**src/rtl/fifo_parser_sched_if.sv**
```systemverilog
// Handshake bundle between the read sequencer, the scfifo64x256 read port,
// the MDP3 parser and the packetizer throttle.
interface fifo_parser_sched_if;
   logic        fifo_empty;
   logic        fifo_full;
   logic [7:0]  fifo_usedw;
   logic [63:0] fifo_q;
   logic        fifo_rdreq;
   logic [63:0] msg_data;
   logic        msg_valid;
   logic        msg_ready;
   logic        flush;
   logic        throttle;
   logic [31:0] words_fwd;
   logic [15:0] stall_cycles;

   modport master (
      input  fifo_empty, fifo_full, fifo_usedw, fifo_q, msg_ready, flush,
      output fifo_rdreq, msg_data, msg_valid, throttle, words_fwd, stall_cycles
   );

   modport slave (
      output fifo_empty, fifo_full, fifo_usedw, fifo_q, msg_ready, flush,
      input  fifo_rdreq, msg_data, msg_valid, throttle, words_fwd, stall_cycles
   );
endinterface

```
**src/rtl/fifo_parser_sched.sv**
```systemverilog
// Read-side sequencer: pulls words from a non-showahead FIFO into a 2-entry
// buffer, presents them to the parser, drives throttle, supports flush.
module fifo_parser_sched #(
   parameter int unsigned HI_WM = 224,
   parameter int unsigned LO_WM = 192
) (
   input  logic                clk,
   input  logic                reset,
   fifo_parser_sched_if.master bus
);

   localparam logic [8:0] HI_LVL = 9'(HI_WM);
   localparam logic [8:0] LO_LVL = 9'(LO_WM);

   typedef enum logic {RUN, FLUSH} state_t;

   state_t      state;
   logic [1:0]  occ;
   logic        pend;
   logic [63:0] word0;
   logic [63:0] word1;
   logic        throttle_q;
   logic [31:0] words_fwd_q;
   logic [15:0] stall_q;

   logic        pop;
   logic        stall;
   logic [2:0]  fill;
   logic [8:0]  level;

   assign bus.msg_valid    = (occ != 2'd0);
   assign bus.msg_data     = word0;
   assign bus.throttle     = throttle_q;
   assign bus.words_fwd    = words_fwd_q;
   assign bus.stall_cycles = stall_q;

   assign pop   = bus.msg_valid & bus.msg_ready;
   assign stall = bus.msg_valid & ~bus.msg_ready;
   // Projected occupancy once the in-flight read lands and this cycle's pop leaves.
   assign fill  = {1'b0, occ} + {2'b00, pend} - {2'b00, pop};
   assign level = bus.fifo_full ? 9'd256 : {1'b0, bus.fifo_usedw};

   // NOTE: every combinational output gets a default first so no latch is inferred.
   always_comb begin
      bus.fifo_rdreq = 1'b0;
      if (state == FLUSH) bus.fifo_rdreq = ~bus.fifo_empty;
      else                bus.fifo_rdreq = ~bus.fifo_empty & (fill < 3'd2);
   end

   // NOTE: sequential state uses non-blocking assignments only; the data
   // registers are reset as well because msg_data must read 0 out of reset.
   always_ff @(posedge clk or posedge reset) begin
      if (reset) begin
         state       <= RUN;
         occ         <= 2'd0;
         pend        <= 1'b0;
         word0       <= '0;
         word1       <= '0;
         throttle_q  <= 1'b0;
         words_fwd_q <= '0;
         stall_q     <= '0;
      end else begin
         pend <= bus.fifo_rdreq;
         if (pop) words_fwd_q <= words_fwd_q + 32'd1;
         if (stall && stall_q != 16'hFFFF) stall_q <= stall_q + 16'd1;

         if (level >= HI_LVL)      throttle_q <= 1'b1;
         else if (level <= LO_LVL) throttle_q <= 1'b0;

         case (state)
            RUN: begin
               if (bus.flush) begin
                  state <= FLUSH;
                  occ   <= 2'd0;
               end else begin
                  case ({pend, pop})
                     2'b11: begin
                        if (occ == 2'd2) begin
                           word0 <= word1;
                           word1 <= bus.fifo_q;
                        end else begin
                           word0 <= bus.fifo_q;
                        end
                     end
                     2'b10: begin
                        if (occ == 2'd0) begin
                           word0 <= bus.fifo_q;
                           occ   <= 2'd1;
                        end else if (occ == 2'd1) begin
                           word1 <= bus.fifo_q;
                           occ   <= 2'd2;
                        end
                     end
                     2'b01: begin
                        word0 <= word1;
                        occ   <= occ - 2'd1;
                     end
                     default: ;
                  endcase
               end
            end
            FLUSH: begin
               // Words landing while draining are dropped; occ stays 0.
               if (!bus.flush && bus.fifo_empty && !pend) state <= RUN;
            end
            default: state <= RUN;
         endcase
      end
   end

   // A landing word must always find a free slot.
   assert property (@(posedge clk) disable iff (reset)
      !(state == RUN && !bus.flush && pend && !pop && occ == 2'd2));

endmodule
```
**src/flat_wrapper.sv**
```systemverilog
// flat-port wrapper written by rule: the top's interface ports become plain ports
module fifo_parser_sched_flat 
#(
   parameter int unsigned HI_WM = 224,
   parameter int unsigned LO_WM = 192
)
  (clk, reset, bus_fifo_empty, bus_fifo_full, bus_fifo_usedw, bus_fifo_q, bus_msg_ready, bus_flush, bus_fifo_rdreq, bus_msg_data, bus_msg_valid, bus_throttle, bus_words_fwd, bus_stall_cycles);
  fifo_parser_sched_if bus_i ();
  input  logic clk;
  input  logic reset;
  input wire logic [$bits(bus_i.fifo_empty)-1:0] bus_fifo_empty;
  input wire logic [$bits(bus_i.fifo_full)-1:0] bus_fifo_full;
  input wire logic [$bits(bus_i.fifo_usedw)-1:0] bus_fifo_usedw;
  input wire logic [$bits(bus_i.fifo_q)-1:0] bus_fifo_q;
  input wire logic [$bits(bus_i.msg_ready)-1:0] bus_msg_ready;
  input wire logic [$bits(bus_i.flush)-1:0] bus_flush;
  output wire logic [$bits(bus_i.fifo_rdreq)-1:0] bus_fifo_rdreq;
  output wire logic [$bits(bus_i.msg_data)-1:0] bus_msg_data;
  output wire logic [$bits(bus_i.msg_valid)-1:0] bus_msg_valid;
  output wire logic [$bits(bus_i.throttle)-1:0] bus_throttle;
  output wire logic [$bits(bus_i.words_fwd)-1:0] bus_words_fwd;
  output wire logic [$bits(bus_i.stall_cycles)-1:0] bus_stall_cycles;
  assign bus_i.fifo_empty = bus_fifo_empty;
  assign bus_i.fifo_full = bus_fifo_full;
  assign bus_i.fifo_usedw = bus_fifo_usedw;
  assign bus_i.fifo_q = bus_fifo_q;
  assign bus_i.msg_ready = bus_msg_ready;
  assign bus_i.flush = bus_flush;
  assign bus_fifo_rdreq = bus_i.fifo_rdreq;
  assign bus_msg_data = bus_i.msg_data;
  assign bus_msg_valid = bus_i.msg_valid;
  assign bus_throttle = bus_i.throttle;
  assign bus_words_fwd = bus_i.words_fwd;
  assign bus_stall_cycles = bus_i.stall_cycles;
  fifo_parser_sched #(.HI_WM(HI_WM), .LO_WM(LO_WM)) u_core (.clk(clk), .reset(reset), .bus(bus_i));
endmodule
```
**config.mk**
```make
export PLATFORM = asap7
export DESIGN_NAME = fifo_parser_sched_flat
export DESIGN_NICKNAME = d
export VERILOG_FILES = /design/src/rtl/fifo_parser_sched_if.sv /design/src/rtl/fifo_parser_sched.sv /design/src/flat_wrapper.sv
export SDC_FILE = /design/constraint.sdc
export NUM_CORES = 1
export LEC_CHECK = 0
export BUFFER_PORTS_ARGS = -buffer_cell BUFx2_ASAP7_75t_R
export CORE_MARGIN = 1
export CORE_UTILIZATION = 28
export CORNER = TC
export CTS_CLUSTER_SIZE = 40
export DETAILED_ROUTE_END_ITERATION = 12
export GPL_ROUTABILITY_DRIVEN = 0
export PLACE_DENSITY = 0.5
export SYNTH_ARGS = -nofsm -noshare
export SYNTH_HDL_FRONTEND = slang
export SYNTH_SLANG_ARGS = --single-unit
```
**constraint.sdc**
```tcl
# times in ps, capacitances in fF
create_clock -name clk -period 440 [get_ports clk]
set_input_delay 0 -clock clk [delete_from_list [all_inputs] [get_ports clk]]
set_output_delay 0 -clock clk [all_outputs]
set_load 5 [all_outputs]
```
==> metrics, run 1 <==
outcome=finished, final reports clean; fraction of the yosys area taken by sequential cells=0.500; first-pass GRT wire length=around 5000 um; Die H=24.1 um; synthesized area=around 140 sq um; FILL cells=roughly 2,400; GRT overflow=0; WL M4=192 um; Reg clk slew, reported paths=14 ps; Clk Tree Root Cell=BUFx8; CP max-delay cell=DFFASRHQNx1; die area=between 500 and 600 sq um; startpoint types=flip-flop; skew final=6.69 ps; Cells after Synth=approximately 900; M3 routed WL=1430 um; DP Area=161 sq um; CP Data Required Time=501 ps; gr usage total=0.0672; CTS H-tree lvls=4; CTS sink cnt=between 150 and 200; Async S/R FF share, synth=1.00; final setup vio count=0; Setup TNS Final=0 ps; max-cap violation count=0; worst-path fanout max=62; leakage power=140 nW; Worst Hold Class=input pin to flip-flop; I/O pin count=between 150 and 200; critical path capture point type=flip-flop; Pre-antenna DRT Iters=4; drt drc=0; RSZ-0062 raised after global routing=false; post-layout util=0.392; DRT antenna net count=0; # rows=81; hold buffers post-CTS=280; post-CTS setup buffer count=0; Area Overhead vs Synth=37.8%; Num CTS Buffers=17; Yosys warnings=1; hpwl dp=2010 um; WL per Instance=1.82 um; CTS tree=built; P per Cell Area=13,100 nW/um^2; final slew viol count=0; Synth Flop Type=DFFASRHQNx1; total power=2.48 mW; Vias/cell=6.11; maximum buffer depth of the clock tree=2; kind of critical path=flip-flop to flip-flop; Max Clk Rate=approximately 2800 MHz; Skew-Pair Late Insertion Delay=83 ps; CP Data Arrival Time=422 ps; worst slew pin tran=156 ps; layout cell share with drive strength beyond 1=0.508; synth unique cells=31; initial core utilization=0.284; fin nets=1,604; via count=10,400; Inserted Diodes=0; VDD IR-drop max=5.60 mV; Avg Cell Area, Syn=~0.15 sq um; critical path's largest stage delay=86 ps; largest net degree at the start of global routing=76; Slew HR=0.513; Final Hold Fails=0; die width=24.1 um; CP Cell Sequence=INVx1 > AND3x1 > OAI21x1 > BUFx10 > NAND2x1 > OA21x2 > BUFx2; final WL=3100 um; vias in the first global route=10,200; count of input and output buffers=around 190; 1st-iter DRT viols=153; Tmin final=361 ps; Final Hold Slack=6.12 ps; Seq cells post-synth=181; CORE AREA=483 sq um; final instance area=189 sq um; fin crit share=0.820; M2 wire length=1340 um
==> cell usage after synthesis (9+ instances only) <==
cell / n / area share
BUFx2: 40 / 0.021
OAI21x1: 70 / 0.059
OR4x1: 19 / 0.014
OAI22x1: 64 / 0.068
OR3x1: 21 / 0.013
DFFASRHQNx1: 181 / 0.50
INVx1: 122 / 0.039
AND2x2: 11 / 0.0070
OR2x2: 69 / 0.044
NAND2x1: 66 / 0.042
NOR2x1: 9 / 0.0057
XNOR2x2: 38 / 0.044
OA21x2: 134 / 0.10
==> critical path: cells and delay by family, from the launching register on <==
kind                   cells  cell delay (ps)
buffers and inverters      3               84
AND/OR/NAND/NOR            2               76
flip-flops                 1               86
AO/OA/AOI/OAI              2               46
==> per-stage QoR <==
step | worst slack [ps] | instances
after detailed placement | 82.9 | 1389
after floorplan | 119 | 1075
after global routing | 66.3 | 1701
final | 79.2 | 1701
after global placement | 86.3 | 1389
after CTS | 81.5 | 1701
==> layout by cell type, fill, tap and decap left out, types with 4 or more instances in the layout <==
cell and n:
BUFx2 471, NOR2x1 9, OAI21x1 70, NAND2x1 66, AO21x1 7, BUFx6f 6, XNOR2x2 38, OR4x1 19
INVx1 121, TIEHIx1 181, OR3x1 21, OAI22x1 64, INVx5 4, BUFx3 10, DFFASRHQNx1 181, OA21x2 134
OR5x1 6, BUFx10 7, OR2x2 69, BUFx16f 16, AND2x2 11
==> power breakdown <==
group | total (mW) | switching (mW) | internal [mW]
logic | 1.03 | 0.544 | 0.487
clock network | 0.521 | 0.223 | 0.298
registers | 0.927 | 0.164 | 0.763
total | 2.48 | 0.931 | 1.55
==> per-layer routing <==
layer / up-vias / global-route usage / part of all wire
M5: 0 / 0.0267 / 0.045
M2: 5836 / 0.155 / 0.43
M7: - / 0 / 0
M4: 120 / 0.0253 / 0.062
M1: 4025 / - / -
M6: 0 / 0 / 0
M3: 406 / 0.126 / 0.46
==> registers in the layout, indices dropped and copies added (netlist names) <==
| signal | flops |
|---|---|
| u_core.bus.msg_data | 64 |
| u_core.bus.stall_cycles | 16 |
| u_core.bus.throttle | 1 |
| u_core.bus.words_fwd | 32 |
| u_core.occ | 2 |
| u_core.pend | 1 |
| u_core.state | 1 |
| u_core.word1 | 64 |
==> final cells by class <==
class                   instances  area (sq um)  share of cell area
clock inverters                12          1.34             0.00709
well taps                     162          4.72              0.0250
repair buffers                493          37.3               0.197
clock buffers                  20          5.89              0.0311
flip-flops and latches        181          68.6               0.363
inverters                     122          5.39              0.0285
tie cells                     181          7.92              0.0418
multi-input cells             530          58.0               0.307
==> cells by family after synthesis <==
family,share of synthesized area
flops,0.500
buf+inv,0.0773
other cells,0.000319
compound gates,0.237
simple gates,0.137
xor+xnor,0.0482
==> worst paths after layout <==
path,to,cells past startpoint,from,slack [ps]
max,u_core.word1[10]$_DFFE_PP0P_,7,u_core.occ[1]$_DFFE_PP0P_,79
min,u_core.bus.stall_cycles[6]$_DFFE_PP0P_,5,bus_msg_ready,6
max reg2reg,u_core.word1[10]$_DFFE_PP0P_,7,u_core.occ[1]$_DFFE_PP0P_,79
min reg2reg,u_core.bus.msg_data[16]$_DFFE_PP0P_,1,u_core.bus.msg_data[16]$_DFFE_PP0P_,57
max in group asynchronous,u_core.word1[53]$_DFFE_PP0P_,6,reset,365
min in group asynchronous,u_core.bus.words_fwd[17]$_DFFE_PP0P_,6,reset,7
Power figures use the tool's default switching activity.
==> inputs of run 2 (changes only) <==
--- a/config.mk
+++ b/config.mk
@@ -12,7 +12,7 @@
 export CTS_CLUSTER_SIZE = 40
 export DETAILED_ROUTE_END_ITERATION = 12
 export GPL_ROUTABILITY_DRIVEN = 0
-export PLACE_DENSITY = 0.5
+export PLACE_DENSITY = 0.49
 export SYNTH_ARGS = -nofsm -noshare
 export SYNTH_HDL_FRONTEND = slang
 export SYNTH_SLANG_ARGS = --single-unit
==> constraint.sdc (replaced) <==
# times in ps, capacitances in fF
create_clock -name clk -period 340 [get_ports clk]
set_input_delay 0 -clock clk [delete_from_list [all_inputs] [get_ports clk]]
set_output_delay 0 -clock clk [all_outputs]
set_load 5 [all_outputs]
==> metrics, run 2 (synthesized netlist as in run 1, its figures left out) <==
outcome=complete, but fails checks; failing checks=negative setup slack; via count=10,400 (+0.56%); Final Hold Fails=0 (unchanged); gr usage total=0.0673 (+0.000148); Worst Setup SP=u_core.occ[0]$_DFFE_PP0P_; skew final=8.64 ps (+1.95 ps); GRT overflow=0 (unchanged); startpoint types=flip-flop; Slew HR=0.468 (-0.0451); Inserted Diodes=0 (unchanged); 1st-iter DRT viols=222 (+45%); kind of critical path=flip-flop to flip-flop; Num CTS Buffers=17 (unchanged); Area Overhead vs Synth=40.8%; final WL=3130 um (+0.81%); CP Data Arrival Time=407 ps (-15 ps); Max Clk Rate=2890 MHz (+4.2%); die width=24.1 um (unchanged); final non-filler cell total=1,732 (+1.8%); FILL cells=2,429 (+0.41%); CORE AREA=483 sq um (unchanged); Tmin final=346 ps (-14.7 ps); RSZ-0062 raised after global routing=true; most common cell after layout, fill and taps aside=BUFx2; M2 wire length=1350 um (+0.90%); Int Power=2.06 mW (+33%); DRT antenna net count=0 (unchanged); clock power share=0.210 (about the same); Pre-antenna DRT Iters=3 (-1); Reg clk slew, reported paths=13 ps (about the same); worst-path fanout max=52 (-16%); hpwl dp=2140 um (+6.1%); first-pass GRT wire length=5090 um (+1.0%); drt drc=0 (unchanged); Setup TNS Final=-10.4 ps (-10.4 ps); max-cap violation count=0 (unchanged); Skew-Pair Late Insertion Delay=84 ps (about the same); PnR worst setup slack=-6.12 ps (-85.3 ps); # rows=81 (unchanged); VDD IR-drop max=8.12 mV (+45%); layout cell share with drive strength beyond 1=0.525 (+0.0167); most frequent cells in the layout=BUFx2, DFFASRHQNx1, TIEHIx1; Clk Tree Root Cell=BUFx8; WL per Instance=1.80 um (-1.0%); Worst Hold Class=input pin to asynchronous set/reset pin; final slew viol count=0 (unchanged); final setup vio count=2 (+2); leakage power=148 nW (+5.5%); R2R Path Start=u_core.occ[0]$_DFFE_PP0P_; CP Data Required Time=401 ps (-101 ps); Vias/cell=6.03 (-1.2%); vias in the first global route=10,300 (+0.83%); maximum buffer depth of the clock tree=2 (unchanged); initial core utilization=0.284 (unchanged); die area=583 sq um (unchanged); WL M4=216 um (+13%); post-layout util=0.400 (+0.00848); largest net degree at the start of global routing=73 (-3.9%); fin nets=1,635 (+1.9%); I/O pin count=193 (unchanged); placed cells=1,415 (+1.9%); M3 routed WL=1430 um (+0.14%); Sw Ratio=0.369 (-0.00675); pre-CTS WS=21.5 ps (-61.3 ps); fin crit share=1.02 (+0.198); sequential power share=0.366 (-0.008); critical path capture point type=flip-flop; worst slew pin tran=170 ps (+14.4 ps); count of input and output buffers=192 (unchanged); Gate power share=0.424 (+0.008); CTS sink cnt=181 (unchanged); CTS H-tree lvls=4 (unchanged); Switching Power=1.20 mW (+29%); Die H=24.1 um (unchanged); CTS tree=built; P per Cell Area=16,900 nW/um^2 (+29%)
==> run 2: changes by cell type in the layout (fill, tap and decap cells not counted), sizes merged <==
cell / previous run / this run
BUF: 513 / 548
INV: 133 / 129
==> run 2: worst max-delay path, cell delays in order (launching register included) <==
cell and delay, ps:
DFFASRHQNx1 75, BUFx3 31, AND3x4 31, OAI21x1 18
BUFx24 33, NAND2x2 37, OA21x2 27, BUFx2 19
==> run 2: per-layer routing <==
metal	up-vias	share of wire	GRT usage
M5	0	0.040	0.0232
M2	5833	0.43	0.158
M4	120	0.069	0.0268
M1	4086	-	-
M6	0	0	0
M7	-	0	0
M3	406	0.46	0.125
==> run 2: power by group through the flow <==
stage                     Combinational, mW  Clock [mW]  Sequential, mW
after CTS                              1.38       0.699            1.19
after detailed placement               1.25           0            1.20
after floorplan                       0.956           0            1.18
final                                  1.38       0.683            1.19
after global placement                 1.24           0            1.20
after global routing                   1.45       0.719            1.21
==> run 2: cell type report <==
cell class / instances / area [sq um] / area share
multi-input cells: 530 / 58.6 / 0.303
tie cells: 181 / 7.92 / 0.0410
clock buffers: 24 / 6.44 / 0.0333
flip-flops and latches: 181 / 68.6 / 0.355
well taps: 162 / 4.72 / 0.0244
clock inverters: 8 / 0.933 / 0.00483
inverters: 122 / 5.42 / 0.0281
repair buffers: 524 / 40.6 / 0.210
==> run 2: repair_timing <==
action | in CTS | in global routing
hold endpoints to repair | 201 | 1
endpoints found under the setup margin | 0 | 52
hold buffers | 281 | 1
setup buffers | 0 | 3
==> run 2: final timing paths <==
path	depth (start not counted)	slack (ps)	end
worst min register to register	1	56	u_core.bus.msg_data[9]$_DFFE_PP0P_
min in group clk	6	7	u_core.bus.throttle$_DFFE_PP0P_
worst min-delay path	6	3	u_core.bus.words_fwd[7]$_DFFE_PP0P_
max in group asynchronous	6	265	u_core.word1[12]$_DFFE_PP0P_
worst max-delay path	7	-6	u_core.word1[12]$_DFFE_PP0P_
worst max register to register	7	-6	u_core.word1[12]$_DFFE_PP0P_
==> run 2: through the flow <==
| stage | hold WS (ps) | cell area, sq um | power, mW |
|---|---|---|---|
| floorplan | 5.43 | 145 | 2.14 |
| CTS | 0.600 | 192 | 3.27 |
| global route | 2.19 | 193 | 3.38 |
| finish | 2.58 | 193 | 3.26 |
| global placement | 22.6 | 164 | 2.44 |
| detailed placement | 23.1 | 164 | 2.45 |
==> inputs of run 3 (changes only) <==
--- a/config.mk
+++ b/config.mk
@@ -5,6 +5,7 @@
 export SDC_FILE = /design/constraint.sdc
 export NUM_CORES = 1
 export LEC_CHECK = 0
+export ABC_AREA = 1
 export BUFFER_PORTS_ARGS = -buffer_cell BUFx2_ASAP7_75t_R
 export CORE_MARGIN = 1
 export CORE_UTILIZATION = 28
@@ -12,7 +13,7 @@
 export CTS_CLUSTER_SIZE = 40
 export DETAILED_ROUTE_END_ITERATION = 12
 export GPL_ROUTABILITY_DRIVEN = 0
-export PLACE_DENSITY = 0.49
+export PLACE_DENSITY = 0.48
 export SYNTH_ARGS = -nofsm -noshare
 export SYNTH_HDL_FRONTEND = slang
 export SYNTH_SLANG_ARGS = --single-unit
==> metrics, run 3 <==
drt drc=0 (unchanged); Tmin final=320 ps (-26.3 ps); largest area contributor in the netlist=DFFASRHQNx1; Slew HR=0.579 (+0.111); Vias/cell=5.68 (-5.8%); die width=24.7 um (+2.1%); Seq cells post-synth=181 (unchanged); reg-to-reg slack, setup=20 ps (+26 ps); Inserted Diodes=0 (unchanged); Area Overhead vs Synth=42.7%; CTS H-tree lvls=4 (unchanged); synthesized area=144 sq um (+4.7%); Clk Tree Root Cell=BUFx8; Reg clk slew, reported paths=14 ps (about the same); area share of and/or/nand/nor cells after synthesis=0.224 (+0.0866); most frequent cells in the layout=BUFx2, DFFASRHQNx1, TIEHIx1; VDD IR-drop max=5.36 mV (-34%); worst slew pin tran=135 ps (-35.5 ps); xor and xnor fraction of the mapped netlist area=0.0390 (-0.00918); CP Data Required Time=401 ps (about the same); Async S/R FF share, synth=1.00 (unchanged); leakage power=157 nW (+6.6%); count of input and output buffers=192 (unchanged); Die H=24.7 um (+2.1%); Avg Cell Area, Syn=0.142 sq um (-7.3%); first-pass GRT wire length=5330 um (+4.9%); I/O pin count=193 (unchanged); GRT overflow=0 (unchanged); count leader, synth=DFFASRHQNx1; 1st-iter DRT viols=128 (-42%); maximum buffer depth of the clock tree=2 (unchanged); Synth Flop Type=DFFASRHQNx1; post-synth top area share=0.477 (-0.0226); initial core utilization=0.284 (-0.000643); Num CTS Buffers=17 (unchanged); worst-path fanout max=50 (-3.8%); layout cell share with drive strength beyond 1=0.431 (-0.0934); Synth area leaders=DFFASRHQNx1, NOR2x1, AOI21x1; vias in the first global route=10,600 (+3.1%); synth unique cells=32 (+3.2%); compound-cell area share of the yosys netlist=0.180 (-0.0575); CP Data Arrival Time=381 ps (-26 ps); gr usage total=0.0683 (+0.00102); fin nets=1,846 (+13%); largest net degree at the start of global routing=66 (-9.6%); Yosys warnings=1 (unchanged); Setup TNS Final=0 ps (+10.4 ps); area share of fa/ha/maj cells after synthesis=0 (unchanged); kind of critical path=flip-flop to flip-flop; via count=11,100 (+5.9%); skew final=7.27 ps (-1.37 ps); fraction of the yosys area taken by sequential cells=0.477 (-0.0226); hpwl dp=2230 um (+4.5%); Skew-Pair Late Insertion Delay=83 ps (about the same); CTS sink cnt=181 (unchanged); reg2reg end=u_core.word1[3]$_DFFE_PP0P_; die area=608 sq um (+4.3%); Max Clk Rate=3130 MHz (+8.2%); final WL=3300 um (+5.7%); reg2reg path depth=9 (+2); DRT antenna net count=0 (unchanged); final setup vio count=0 (-2); critical path capture point type=flip-flop; # rows=83 (+2.5%); startpoint types=flip-flop; final slew viol count=0 (unchanged); WL per Instance=1.70 um (-6.0%); max-cap violation count=0 (unchanged); Final Hold Slack=3.81 ps (+1.23 ps); outcome=finished, final reports clean; top cell types by occurrence after synthesis=DFFASRHQNx1, INVx1, NOR2x1; RSZ-0062 raised after global routing=false; Cells after Synth=1,011 (+13%); Final Hold Fails=0 (unchanged); CTS tree=built; most common cell after layout, fill and taps aside=BUFx2; Worst Hold Class=input pin to asynchronous set/reset pin; main combinational cell family by area after synthesis=simple AND/OR/NAND/NOR gates; fin crit share=0.941 (-0.0775); Pre-antenna DRT Iters=3 (unchanged); P per Cell Area=15,800 nW/um^2 (-6.5%); CORE AREA=507 sq um (+5.0%); R2R Path Start=u_core.state$_DFF_PP0_
## run 3: how the worst max path moves through the flow
stage / from / end / slack, ps / depth (start not counted)
floorplan: u_core.occ[1]$_DFFE_PP0P_ / u_core.bus.msg_data[44]$_DFFE_PP0P_ / 46 / 9
detailed placement: u_core.occ[1]$_DFFE_PP0P_ / u_core.bus.msg_data[24]$_DFFE_PP0P_ / 30 / 6
CTS: u_core.state$_DFF_PP0_ / u_core.word1[4]$_DFFE_PP0P_ / 5 / 9
global route: u_core.state$_DFF_PP0_ / u_core.word1[3]$_DFFE_PP0P_ / 5 / 9
finish: u_core.state$_DFF_PP0_ / u_core.word1[3]$_DFFE_PP0P_ / 20 / 9
global placement: u_core.bus.words_fwd[0]$_DFFE_PP0P_ / u_core.bus.words_fwd[31]$_DFFE_PP0P_ / 32 / 7
## run 3: stage by stage
step | cells | cell area, sq um | util | power (mW) | setup WS, ps
2_1_floorplan | 1191 | 152 | - | 2.15 | 46.3
3_3_place_gp | 1534 | 170 | 0.336 | 2.44 | 32.3
3_5_place_dp | 1534 | 170 | 0.336 | 2.44 | 29.9
4_1_cts | 1879 | 200 | 0.395 | 3.25 | 4.74
5_1_grt | 1946 | 205 | 0.405 | 3.37 | 4.63
6_report | 1946 | 205 | 0.405 | 3.24 | 20.2
## run 3: timing repair
action,4_1_cts,5_1_grt
setup buffers,0,0
hold endpoints to repair,203,159
hold buffers,314,67
endpoints found under the setup margin,0,21
## run 3: cell families after synthesis
kind of cell | after synthesis
compound gates | 223
flops | 181
simple gates | 352
buf+inv | 219
other cells | 1
xor+xnor | 35
## run 3: final cells by class
class | count | area (sq um)
Tap cell | 166 | 4.84
Multi-Input combinational cell | 610 | 63.7
Timing Repair Buffer | 603 | 45.6
Tie cell | 181 | 7.92
Clock inverter | 7 | 0.569
Sequential cell | 181 | 68.6
Clock buffer | 24 | 6.15
Fill cell | 2624 | 302
Inverter | 174 | 7.79
## run 3: critical path, stage by stage (launching register included)
cell	delay, ps
DFFASRHQNx1	64
INVx2	17
NOR2x1	18
OA211x2	43
NAND2x2	17
BUFx12	37
NOR2x1	21
BUFx2	24
AOI21x1	11
BUFx2	22
## run 3: metal layers
layer,wire [um],global-route usage,part of all wire
M6,0,0,0
M4,209,0.0278,0.063
M7,0,0,0
M5,124,0.0233,0.038
M3,1590,0.133,0.48
M2,1370,0.151,0.42
## run 3: report_power, final
group | leakage (nW) | internal (mW) | switching (mW)
logic | 115 | 0.591 | 0.894
registers | 32.6 | 0.957 | 0.145
clock network | 10.1 | 0.384 | 0.265
